$ cat src/rtl/uart_tx_arbiter.sv
// Round-robin arbiter that shares one m_uart_tx between N_REQ byte streams.
// An owner keeps the UART until its last byte, or until it idles LOCK_TMO cycles.
module uart_tx_arbiter #(
   parameter int N_REQ    = 4,
   parameter int LOCK_TMO = 1024
) (
   input  logic               w_clk,
   input  logic               w_rst_n,
   input  logic [N_REQ-1:0]   w_req_valid,
   input  logic [8*N_REQ-1:0] w_req_data,
   input  logic [N_REQ-1:0]   w_req_last,
   output logic [N_REQ-1:0]   r_req_ack,
   output logic               r_tx_we,
   output logic [7:0]         r_tx_data,
   input  logic               w_tx_ready,
   output logic [N_REQ-1:0]   r_grant,
   output logic               r_busy
);

   localparam int PW = (N_REQ > 1) ? $clog2(N_REQ) : 1;
   localparam int CW = $clog2(LOCK_TMO);

   typedef enum logic [1:0] {IDLE, ISSUE, WAIT_BUSY, WAIT_DONE} state_t;

   state_t           state, state_nx;
   logic             locked, locked_nx;
   logic [PW-1:0]    owner, owner_nx;
   logic [PW-1:0]    ptr, ptr_nx;
   logic [CW-1:0]    tmo, tmo_nx;
   logic             we_nx;
   logic [7:0]       data_nx;
   logic [N_REQ-1:0] ack_nx, grant_nx;

   logic [N_REQ-1:0] eligible;
   logic             found;
   logic [PW-1:0]    win;

   function automatic logic [PW-1:0] wrap_add(input logic [PW-1:0] a, input int b);
      int s;
      s = int'(a) + b;
      if (s >= N_REQ) s = s - N_REQ;
      return PW'(s);
   endfunction

   function automatic logic [N_REQ-1:0] onehot(input logic [PW-1:0] i);
      logic [N_REQ-1:0] v;
      v = '0;
      v[i] = 1'b1;
      return v;
   endfunction

   // Winner is the first eligible index at or after the pointer.
   always_comb begin
      eligible = locked ? (w_req_valid & onehot(owner)) : w_req_valid;
      found    = 1'b0;
      win      = '0;
      for (int k = 0; k < N_REQ; k++) begin
         if (!found && eligible[wrap_add(ptr, k)]) begin
            found = 1'b1;
            win   = wrap_add(ptr, k);
         end
      end
   end

   always_comb begin
      state_nx  = state;
      locked_nx = locked;
      owner_nx  = owner;
      ptr_nx    = ptr;
      tmo_nx    = '0;
      we_nx     = 1'b0;
      data_nx   = r_tx_data;
      ack_nx    = '0;
      grant_nx  = r_grant;
      case (state)
         IDLE: begin
            if (w_tx_ready) begin
               // Expiry beats an owner byte arriving in the same cycle.
               if (locked && tmo == CW'(LOCK_TMO - 1)) begin
                  locked_nx = 1'b0;
                  grant_nx  = '0;
                  ptr_nx    = wrap_add(owner, 1);
               end else if (found) begin
                  state_nx = ISSUE;
                  we_nx    = 1'b1;
                  data_nx  = w_req_data[8*win +: 8];
                  ack_nx   = onehot(win);
                  grant_nx = onehot(win);
                  owner_nx = win;
                  if (w_req_last[win]) begin
                     locked_nx = 1'b0;
                     ptr_nx    = wrap_add(win, 1);
                  end else begin
                     locked_nx = 1'b1;
                  end
               end else if (locked) begin
                  tmo_nx = tmo + 1'b1;
               end
            end
         end
         ISSUE:     state_nx = WAIT_BUSY;
         WAIT_BUSY: if (!w_tx_ready) state_nx = WAIT_DONE;
         WAIT_DONE: begin
            if (w_tx_ready) begin
               state_nx = IDLE;
               if (!locked) grant_nx = '0;
            end
         end
         default:   state_nx = IDLE;
      endcase
   end

   always_ff @(posedge w_clk) begin
      if (!w_rst_n) begin
         state     <= IDLE;
         locked    <= 1'b0;
         owner     <= '0;
         ptr       <= '0;
         tmo       <= '0;
         r_tx_we   <= 1'b0;
         r_tx_data <= '0;
         r_req_ack <= '0;
         r_grant   <= '0;
      end else begin
         state     <= state_nx;
         locked    <= locked_nx;
         owner     <= owner_nx;
         ptr       <= ptr_nx;
         tmo       <= tmo_nx;
         r_tx_we   <= we_nx;
         r_tx_data <= data_nx;
         r_req_ack <= ack_nx;
         r_grant   <= grant_nx;
      end
   end

   assign r_busy = (state != IDLE) || locked;

endmodule
$ cat config.mk
export PLATFORM = ihp-sg13g2
export DESIGN_NAME = uart_tx_arbiter
export DESIGN_NICKNAME = d
export VERILOG_FILES = /design/src/rtl/uart_tx_arbiter.sv
export SDC_FILE = /design/constraint.sdc
export NUM_CORES = 1
export LEC_CHECK = 0
export BUFFER_PORTS_ARGS = -buffer_cell sg13g2_buf_2
export CORE_UTILIZATION = 54
export CTS_BUF_LIST = sg13g2_buf_16
export DETAILED_ROUTE_END_ITERATION = 6
export GPL_ROUTABILITY_DRIVEN = 0
export PLACE_DENSITY = 0.89
export REMOVE_ABC_BUFFERS = 1
export SLEW_MARGIN = 20
export SYNTH_ARGS = -nofsm -noshare
export SYNTH_HDL_FRONTEND = slang
export SYNTH_SLANG_ARGS = --single-unit
$ cat constraint.sdc
create_clock -name w_clk -period 1.6 [get_ports w_clk]
set_clock_uncertainty 0.05 [all_clocks]
set_input_delay 0.08 -clock w_clk [delete_from_list [all_inputs] [get_ports w_clk]]
set_output_delay 0.08 -clock w_clk [all_outputs]
set_load 0.02 [all_outputs]
$ cat ihp-sg13g2_excerpts/config.mk
# Some lines of ihp-sg13g2/config.mk
# The design's config.mk overrides what is set with ?=.
export DONT_USE_CELLS += \
sg13g2_lgcp_1 \
sg13g2_sighold \
sg13g2_slgcp_1 \
sg13g2_dfrbp_2
export MIN_ROUTING_LAYER    ?= Metal2
export MAX_ROUTING_LAYER    ?= Metal5
$ cat ihp-sg13g2_excerpts/tech.lef
# Some lines of ihp-sg13g2/lef/sg13g2_tech.lef
LAYER Metal1
  TYPE ROUTING ;
  DIRECTION HORIZONTAL ;
  PITCH 0.42 ;
  WIDTH 0.16 ;
END Metal1
LAYER Metal2
  TYPE ROUTING ;
  DIRECTION VERTICAL ;
  PITCH 0.48 ;
  WIDTH 0.20 ;
END Metal2
LAYER Metal3
  TYPE ROUTING ;
  DIRECTION HORIZONTAL ;
  PITCH 0.42 ;
  WIDTH 0.20 ;
END Metal3
LAYER Metal4
  TYPE ROUTING ;
  DIRECTION VERTICAL ;
  PITCH 0.48 ;
  WIDTH 0.20 ;
END Metal4
LAYER Metal5
  TYPE ROUTING ;
  DIRECTION HORIZONTAL ;
  PITCH 0.42 ;
  WIDTH 0.20 ;
END Metal5
# Some lines of ihp-sg13g2/lef/sg13g2_stdcell.lef
SITE CoreSite
  CLASS CORE ;
  SIZE 0.48 BY 3.78 ;
END CoreSite
$ cat ihp-sg13g2_excerpts/setRC.tcl
# Some lines of ihp-sg13g2/setRC.tcl
# kohm/um and pF/um, for estimates until the routed wires are extracted.
set_layer_rc -layer Metal2 -resistance 2.53519E-03 -capacitance 1.69121E-04
set_layer_rc -layer Metal3 -resistance 1.54329E-03 -capacitance 1.82832E-04
set_layer_rc -layer Metal4 -resistance 6.31424E-04 -capacitance 1.66454E-04
set_layer_rc -layer Metal5 -resistance 6.84051E-04 -capacitance 8.57431E-05
set_wire_rc -signal -resistance 2.07259E-03 -capacitance 1.73072E-04
set_wire_rc -clock -resistance 2.48603E-03 -capacitance 1.44812E-04
$ cat ihp-sg13g2_excerpts/cells.lib
/* An excerpt, not the whole library; the values are those that the flow read. It holds, for a
   selection of cell families, the type with the most instances after synthesis. It also covers part
   of the worst setup path after synthesis. Delay tables are given for some arcs of that path, cut
   to the rows and columns near its slews and loads. Where several tables fit an arc's edges, the
   slowest sets its delay; tables that set no delay on this path are left out. Further tables are
   examples, with their first few index points only. Everything else is left out. */
/* ihp-sg13g2/lib/sg13g2_stdcell_typ_1p20V_25C.lib */
library (sg13g2_stdcell_typ_1p20V_25C) {
  delay_model : table_lookup;
  capacitive_load_unit (1,pf);
  leakage_power_unit : "1pW";
  time_unit : "1ns";
  voltage_unit : "1V";
  nom_temperature : 25;
  nom_voltage : 1.2;
  operating_conditions (sg13g2_stdcell_typ_1p20V_25C) {
    process : 1;
    temperature : 25;
    voltage : 1.2;
  }
  power_lut_template (POWER_7x7ds1) {
    variable_1 : input_transition_time;
    variable_2 : total_output_net_capacitance;
  }
  lu_table_template (TIMING_DELAY_7x7ds1) {
    variable_1 : input_net_transition;
    variable_2 : total_output_net_capacitance;
  }
  power_lut_template (passive_POWER_7x1ds1) {
    variable_1 : input_transition_time;
  }
  cell (sg13g2_a21oi_1) {
    area : 9.072;
    cell_leakage_power : 114.477;
    pin (Y) {
      direction : "output";
      function : "!((A1*A2)+B1)";
    }
    pin (A1) {
      direction : "input";
      capacitance : 0.00301392;
    }
    pin (A2) {
      direction : "input";
      capacitance : 0.00304949;
    }
    pin (B1) {
      direction : "input";
      capacitance : 0.00287829;
    }
  }
  cell (sg13g2_a221oi_1) {
    area : 14.5152;
    pin (Y) {
      direction : "output";
      function : "!((A1*A2)+(B1*B2)+C1)";
      timing () {
        related_pin : "A1";
        timing_sense : negative_unate;
        timing_type : combinational;
        when : "(A2 * B1 * !B2 * !C1)";
        cell_rise (TIMING_DELAY_7x7ds1) {
          index_1 ("0.0186, 0.0966, 0.174");
          index_2 ("0.001, 0.0234, 0.039");
          values ( \
            "0.10679, 0.30735, 0.444921", \
            "0.135137, 0.3378, 0.475713", \
            "0.154811, 0.360753, 0.498959" \
          );
        }
      }
    }
    pin (A1) {
      direction : "input";
      capacitance : 0.00296655;
    }
    pin (A2) {
      direction : "input";
      capacitance : 0.00300247;
    }
    pin (B1) {
      direction : "input";
      capacitance : 0.00292453;
    }
    pin (B2) {
      direction : "input";
      capacitance : 0.00302059;
    }
    pin (C1) {
      direction : "input";
      capacitance : 0.0028559;
    }
  }
  cell (sg13g2_and2_1) {
    area : 9.072;
    pin (X) {
      direction : "output";
      function : "(A*B)";
      timing () {
        related_pin : "A";
        timing_sense : positive_unate;
        timing_type : combinational;
        cell_rise (TIMING_DELAY_7x7ds1) {
          index_1 ("0.0186, 0.0966");
          index_2 ("0.001, 0.0234");
          values ( \
            "0.0662975, 0.135082", \
            "0.0984872, 0.168245" \
          );
        }
      }
    }
    pin (A) {
      direction : "input";
      capacitance : 0.00254256;
    }
    pin (B) {
      direction : "input";
      capacitance : 0.00253612;
    }
  }
  cell (sg13g2_buf_8) {
    area : 23.5872;
    pin (X) {
      direction : "output";
      function : "A";
      timing () {
        related_pin : "A";
        timing_sense : positive_unate;
        timing_type : combinational;
        cell_rise (TIMING_DELAY_7x7ds1) {
          index_1 ("0.0186, 0.0966");
          index_2 ("0.001, 0.1872");
          values ( \
            "0.0558704, 0.128711", \
            "0.0936785, 0.167695" \
          );
        }
      }
    }
    pin (A) {
      direction : "input";
      capacitance : 0.00856578;
    }
  }
  cell (sg13g2_dfrbpq_1) {
    area : 48.9888;
    cell_leakage_power : 510.516;
    pin (Q) {
      direction : "output";
      function : "IQ";
      timing () {
        related_pin : "CLK";
        timing_sense : non_unate;
        timing_type : rising_edge;
        cell_rise (TIMING_DELAY_7x7ds1) {
          index_1 ("0.0186, 0.0966");
          index_2 ("0.001, 0.0234");
          values ( \
            "0.156312, 0.221556", \
            "0.193883, 0.259702" \
          );
        }
      }
    }
    pin (CLK) {
      direction : "input";
      capacitance : 0.00276968;
      internal_power () {
        rise_power (passive_POWER_7x1ds1) {
          index_1 ("0.0186, 0.0966, 0.174");
          values ( \
            "0.0110468, 0.0106605, 0.0106869" \
          );
        }
      }
    }
    pin (D) {
      direction : "input";
      capacitance : 0.00141962;
    }
    pin (RESET_B) {
      direction : "input";
      capacitance : 0.00508666;
    }
    ff (IQ,IQN) {
      clear : "RESET_B'";
      clocked_on : "CLK";
      next_state : "D";
    }
  }
  cell (sg13g2_mux2_1) {
    area : 18.144;
    pin (X) {
      direction : "output";
      function : "(!S*A0)+(S*A1)";
      timing () {
        related_pin : "S";
        timing_sense : positive_unate;
        timing_type : combinational;
        when : "(!A0 * A1)";
        cell_rise (TIMING_DELAY_7x7ds1) {
          index_1 ("0.0186, 0.0966, 0.174");
          index_2 ("0.001, 0.0234");
          values ( \
            "0.0808728, 0.150152", \
            "0.113414, 0.183284", \
            "0.136715, 0.207691" \
          );
        }
      }
    }
    pin (A0) {
      direction : "input";
      capacitance : 0.00278055;
    }
    pin (A1) {
      direction : "input";
      capacitance : 0.00288461;
    }
    pin (S) {
      direction : "input";
      capacitance : 0.00505031;
    }
  }
  cell (sg13g2_nand2_1) {
    area : 7.2576;
    cell_leakage_power : 81.2456;
    pin (Y) {
      direction : "output";
      function : "!(A*B)";
    }
    pin (A) {
      direction : "input";
      capacitance : 0.00288593;
    }
    pin (B) {
      direction : "input";
      capacitance : 0.00297812;
    }
  }
  cell (sg13g2_nor2_1) {
    area : 7.2576;
    cell_leakage_power : 82.9235;
    pin (Y) {
      direction : "output";
      function : "!(A+B)";
      internal_power () {
        related_pin : "B";
        rise_power (POWER_7x7ds1) {
          index_1 ("0.0186, 0.0966, 0.174");
          index_2 ("0.001, 0.0234");
          values ( \
            "0.00214703, 0.00254861", \
            "0.00206685, 0.00230515", \
            "0.00221496, 0.00228389" \
          );
        }
      }
    }
    pin (A) {
      direction : "input";
      capacitance : 0.00304068;
    }
    pin (B) {
      direction : "input";
      capacitance : 0.00291906;
    }
  }
  cell (sg13g2_o21ai_1) {
    area : 9.072;
    cell_leakage_power : 126.64;
    pin (Y) {
      direction : "output";
      function : "!((A1+A2)*B1)";
    }
    pin (A1) {
      direction : "input";
      capacitance : 0.00337155;
    }
    pin (A2) {
      direction : "input";
      capacitance : 0.0033406;
    }
    pin (B1) {
      direction : "input";
      capacitance : 0.00320963;
    }
  }
}
### Cells and area after synthesis, for the excerpt's cell types

Cells by type:

| cell | number | area (µm²) |
|---|---|---|
| dfrbpq_1 | 34 | 1,665.6 |
| nor2_1 | 25 | 181.4 |
| a21oi_1 | 17 | 154.2 |
| nand2_1 | 12 | 87.1 |
| o21ai_1 | 11 | 99.8 |
| and2_1 | 8 | 72.6 |
| mux2_1 | 7 | 127.0 |
| buf_8 | 4 | 94.3 |
| a221oi_1 | 2 | 29.0 |
| types not in the excerpt (20) | 87 | 1,166.6 |
| all cells | 207 | 3,677.8 |

### Worst setup path after synthesis, arc by arc

Ideal clock, no wire load.

| launch | value |
|---|---|
| kind | reg2reg |
| launch clock arrival | 0.0000 ns |

Arcs:

| cell | timing arc | edges | input slew (ns) | load (pF) | arc delay (ns) | arrival at the output (ns) |
|---|---|---|---|---|---|---|
| dfrbpq_1 | CLK -> Q | rise -> rise | 0.0000 | 0.0087 | 0.1698 | 0.1698 |
| buf_8 | A -> X | rise -> rise | 0.0467 | 0.0295 | 0.0807 | 0.2505 |
| and2_1 | A -> X | rise -> rise | 0.0293 | 0.0035 | 0.0785 | 0.3290 |
| o21ai_1 | A2 -> Y | rise -> fall | 0.0303 | 0.0121 | 0.0903 | 0.4193 |
| a221oi_1 | A1 -> Y | fall -> rise | 0.0916 | 0.0085 | 0.2015 | 0.6208 |
| and2_1 | B -> X | rise -> rise | 0.1756 | 0.0087 | 0.1476 | 0.7683 |
| buf_8 | A -> X | rise -> rise | 0.0516 | 0.0392 | 0.0869 | 0.8552 |
| mux2_1 | S -> X | rise -> rise | 0.0342 | 0.0057 | 0.1021 | 0.9573 |
| nor3_2 | C -> Y | rise -> fall | 0.0413 | 0.0058 | 0.0344 | 0.9917 |
| nor3_2 | B -> Y | fall -> rise | 0.0269 | 0.0102 | 0.1085 | 1.1002 |
| mux2_1 | S -> X | rise -> fall | 0.1013 | 0.0014 | 0.1746 | 1.2748 |

| end of the path | value |
|---|---|
| arrival time | 1.2748 ns |
| required time | 1.4282 ns |
| path slack | 0.1534 ns |

==> flow_metrics.py <==
metrics = {
    "run_status": {
        "outcome": "completed",
    },
    "critical_path": {
        "critPathMaxFanout": 8,
        "cp-start-kind": "register",
        "end_kind": "register",
        "worstSetupPathType": "register to register",
        "worstPathArrival_ns": 1.57,
        "critPathRequiredTime_ns": 1.59,
    },
    "power": {
        "power_frac_seq": 0.432,
        "vdd_ir_drop_max_mv": 5.94,
        "power_frac_comb": 0.180,
        "swShare": 0.200,
        "p_leak_nw": 132,
        "internal-power_w": 0.00234,
        "power.density_nw_per_um2": 586,
        "pwr-share-clk": 0.388,
        "switchingPower_w": 0.000585,
    },
    "clock_tree": {
        "clock_sinks": 34,
        "cts.htree.levels": 3,
        "clk_pin_slew_ns": 0.02,
        "clock_path_buffers": 2,
        "cts_hold_buffers": 0,
        "cts_tree": "built",
        "clk_latency_ns": 0.16,
        "numCtsBuffers": 9,
        "clk_root_buffer_cell": "buf_16",
    },
    "detailed_routing": {
        "ant_nets": 0,
        "wl_metal2_um": 4640,
        "dr_wl_metal4_um": 256,
        "wire_per_inst_um": 24.2,
        "routed_via_density": 5.35,
        "wl_metal3_um": 3100,
        "wirelength_um": 8000,
        "drt_iter0_drc": 211,
        "drc": 0,
        "vias": 1770,
        "dr.pass1.iters": 4,
    },
    "timing": {
        "fmax_mhz": 634,
        "slew_headroom": 0.899,
        "timing.final.crit_share": 0.986,
        "worst_pin_slew_ns": 0.254,
        "setup_viol": 0,
        "grt_setup_unrepaired": "yes",
        "hold_viol": 0,
        "finalMaxSlewViolations": 0,
        "min_period_ns": 1.58,
        "drv_fanout": 0,
    },
    "floorplan": {
        "core_area_um2": 6520,
        "io_pins": 61,
        "die_area_um2": 13800,
        "die_h_um": 118,
        "tap_cells": 0,
        "die_w_um": 118,
        "initial_core_util": 0.564,
        "row_count": 21,
    },
    "flow_run": {
        "drv_cap": 0,
    },
    "place": {
        "io_buffers": 60,
        "dp_hpwl_um": 6010,
        "post-place-cells": 308,
        "placed_cell_area_um2": 4470,
    },
    "finish": {
        "instances_no_fill": 331,
        "diodes": 0,
        "layout.nets": 370,
        "fin_area_um2": 4990,
        "areaGrowthSynthToFinish_pct": 35.8,
        "final_cell_mix": "buf_2, tiehi, dfrbpq_1",
        "drive_above_1_share": 0.266,
        "final_common_cell": "buf_2",
        "fillers": 275,
    },
    "global_route": {
        "grt-ovfl-total": 0,
        "grt_pass1_vias": 1874,
        "grt_max_degree": 9,
        "antenna_found_initial": 0,
        "grt_pass1_wl_um": 12100,
        "grt_use_total": 0.0808,
    },
    "logic_synthesis": {
        "ys_warn_count": 1,
        "syn_area_um2": 3680,
        "avgSynthCellArea_um2": 17.8,
        "ys_seq_area_frac": 0.453,
        "synthCells": 207,
        "synth_seq_cells": 34,
        "synth.distinct_cells": 29,
    },
    "min_path": {
        "hold_path.class": "input port to register",
    },
}
## synthesized netlist by cell type, drive strengths merged
cell | number | share of area
buf | 10 | 0.041
nor2b | 14 | 0.035
a21o | 1 | 0.0035
a22oi | 1 | 0.0029
tiehi | 1 | 0.0020
and3 | 5 | 0.017
nand2b | 7 | 0.017
or2 | 1 | 0.0025
dfrbpq | 34 | 0.45
nand3 | 4 | 0.0099
and2 | 8 | 0.020
o21ai | 11 | 0.027
mux2 | 7 | 0.035
nand2 | 13 | 0.027
a21oi | 17 | 0.042
a221oi | 2 | 0.0079
or4 | 3 | 0.012
nor3 | 11 | 0.035
xnor2 | 4 | 0.016
mux4 | 10 | 0.10
inv | 11 | 0.017
nor2 | 25 | 0.049
nand4 | 2 | 0.0059
xor2 | 5 | 0.020
## path summary, 6_finish.rpt
check             start    endpoint  slack, ns  cells after the start
max reg2reg    owner[0]      ptr[0]       0.02                      8
min             w_rst_n  r_grant[2]       0.09                      2
min reg2reg  r_grant[3]  r_grant[3]       0.25                      2
max            owner[0]      ptr[0]       0.02                      8
## logic make-up (layout without fill, tap and decap cells)
group | after synthesis | after routing | share of synthesized area
compound gates | 32 | 32 | 0.0834
xor+xnor | 9 | 9 | 0.0355
buf+inv | 21 | 112 | 0.0582
flops | 34 | 34 | 0.453
mux | 17 | 17 | 0.138
other cells | 1 | 34 | 0.00197
simple gates | 93 | 93 | 0.230
## flip-flops by register name, summed over array words and instances (netlist names)
| signal | count |
|---|---|
| tmo | 10 |
| r_grant | 4 |
| ptr | 2 |
| r_req_ack | 4 |
| r_tx_data | 8 |
| r_tx_we | 1 |
| owner | 2 |
| locked | 1 |
| state | 2 |
## layout make-up
| cell class | instances | area, um2 | share of cell area |
|---|---|---|---|
| Inverter | 11 | 61.7 | 0.0124 |
| Clock buffer | 9 | 408 | 0.0818 |
| Tie cell | 34 | 247 | 0.0494 |
| Clock inverter | 6 | 32.7 | 0.00654 |
| Timing Repair Buffer | 86 | 780 | 0.156 |
| Multi-Input combinational cell | 151 | 1790 | 0.359 |
| Sequential cell | 34 | 1670 | 0.335 |
## worst max-delay path, cell delays in order, from the launching register on
cell and delay, ns:
dfrbpq_2 0.23, and2_1 0.11, o21ai_1 0.12, a221oi_1 0.25, and2_2 0.20, mux2_1 0.13
nor3_2 0.04, nor3_2 0.14, mux2_1 0.19
## metal layers
metal,global-route usage,part of all wire
Metal5,0,0
Metal4,0.00413,0.032
Metal3,0.113,0.39
Metal2,0.221,0.58
## repair_timing
action,4_1_cts,5_1_grt
endpoints found under the setup margin,4,15
pin swaps,3,4
setup buffers,2,6
gates resized for setup,2,6
## power groups by stage
stage	registers, W	logic (W)	clock network (W)
CTS	0.00126	0.000502	0.00114
finish	0.00126	0.000526	0.00113
global placement	0.00127	0.000473	0
floorplan	0.00129	0.000310	0
global route	0.00127	0.000570	0.00117
detailed placement	0.00127	0.000490	0
## through the flow
step / TNS, ns / hold slack (ns) / utilization / total power [W] / setup WS [ns]
after floorplan: -5.62 / 0.117 / - / 0.00160 / -0.453
after global placement: 0 / 0.237 / 0.686 / 0.00174 / 0.0490
after detailed placement: -0.173 / 0.241 / 0.686 / 0.00176 / -0.0628
after CTS: 0 / 0.0767 / 0.756 / 0.00291 / 0.0114
after global routing: -0.405 / 0.0894 / 0.766 / 0.00301 / -0.0667
final: 0 / 0.0888 / 0.766 / 0.00292 / 0.0223
(Power assumes the default switching activity.)
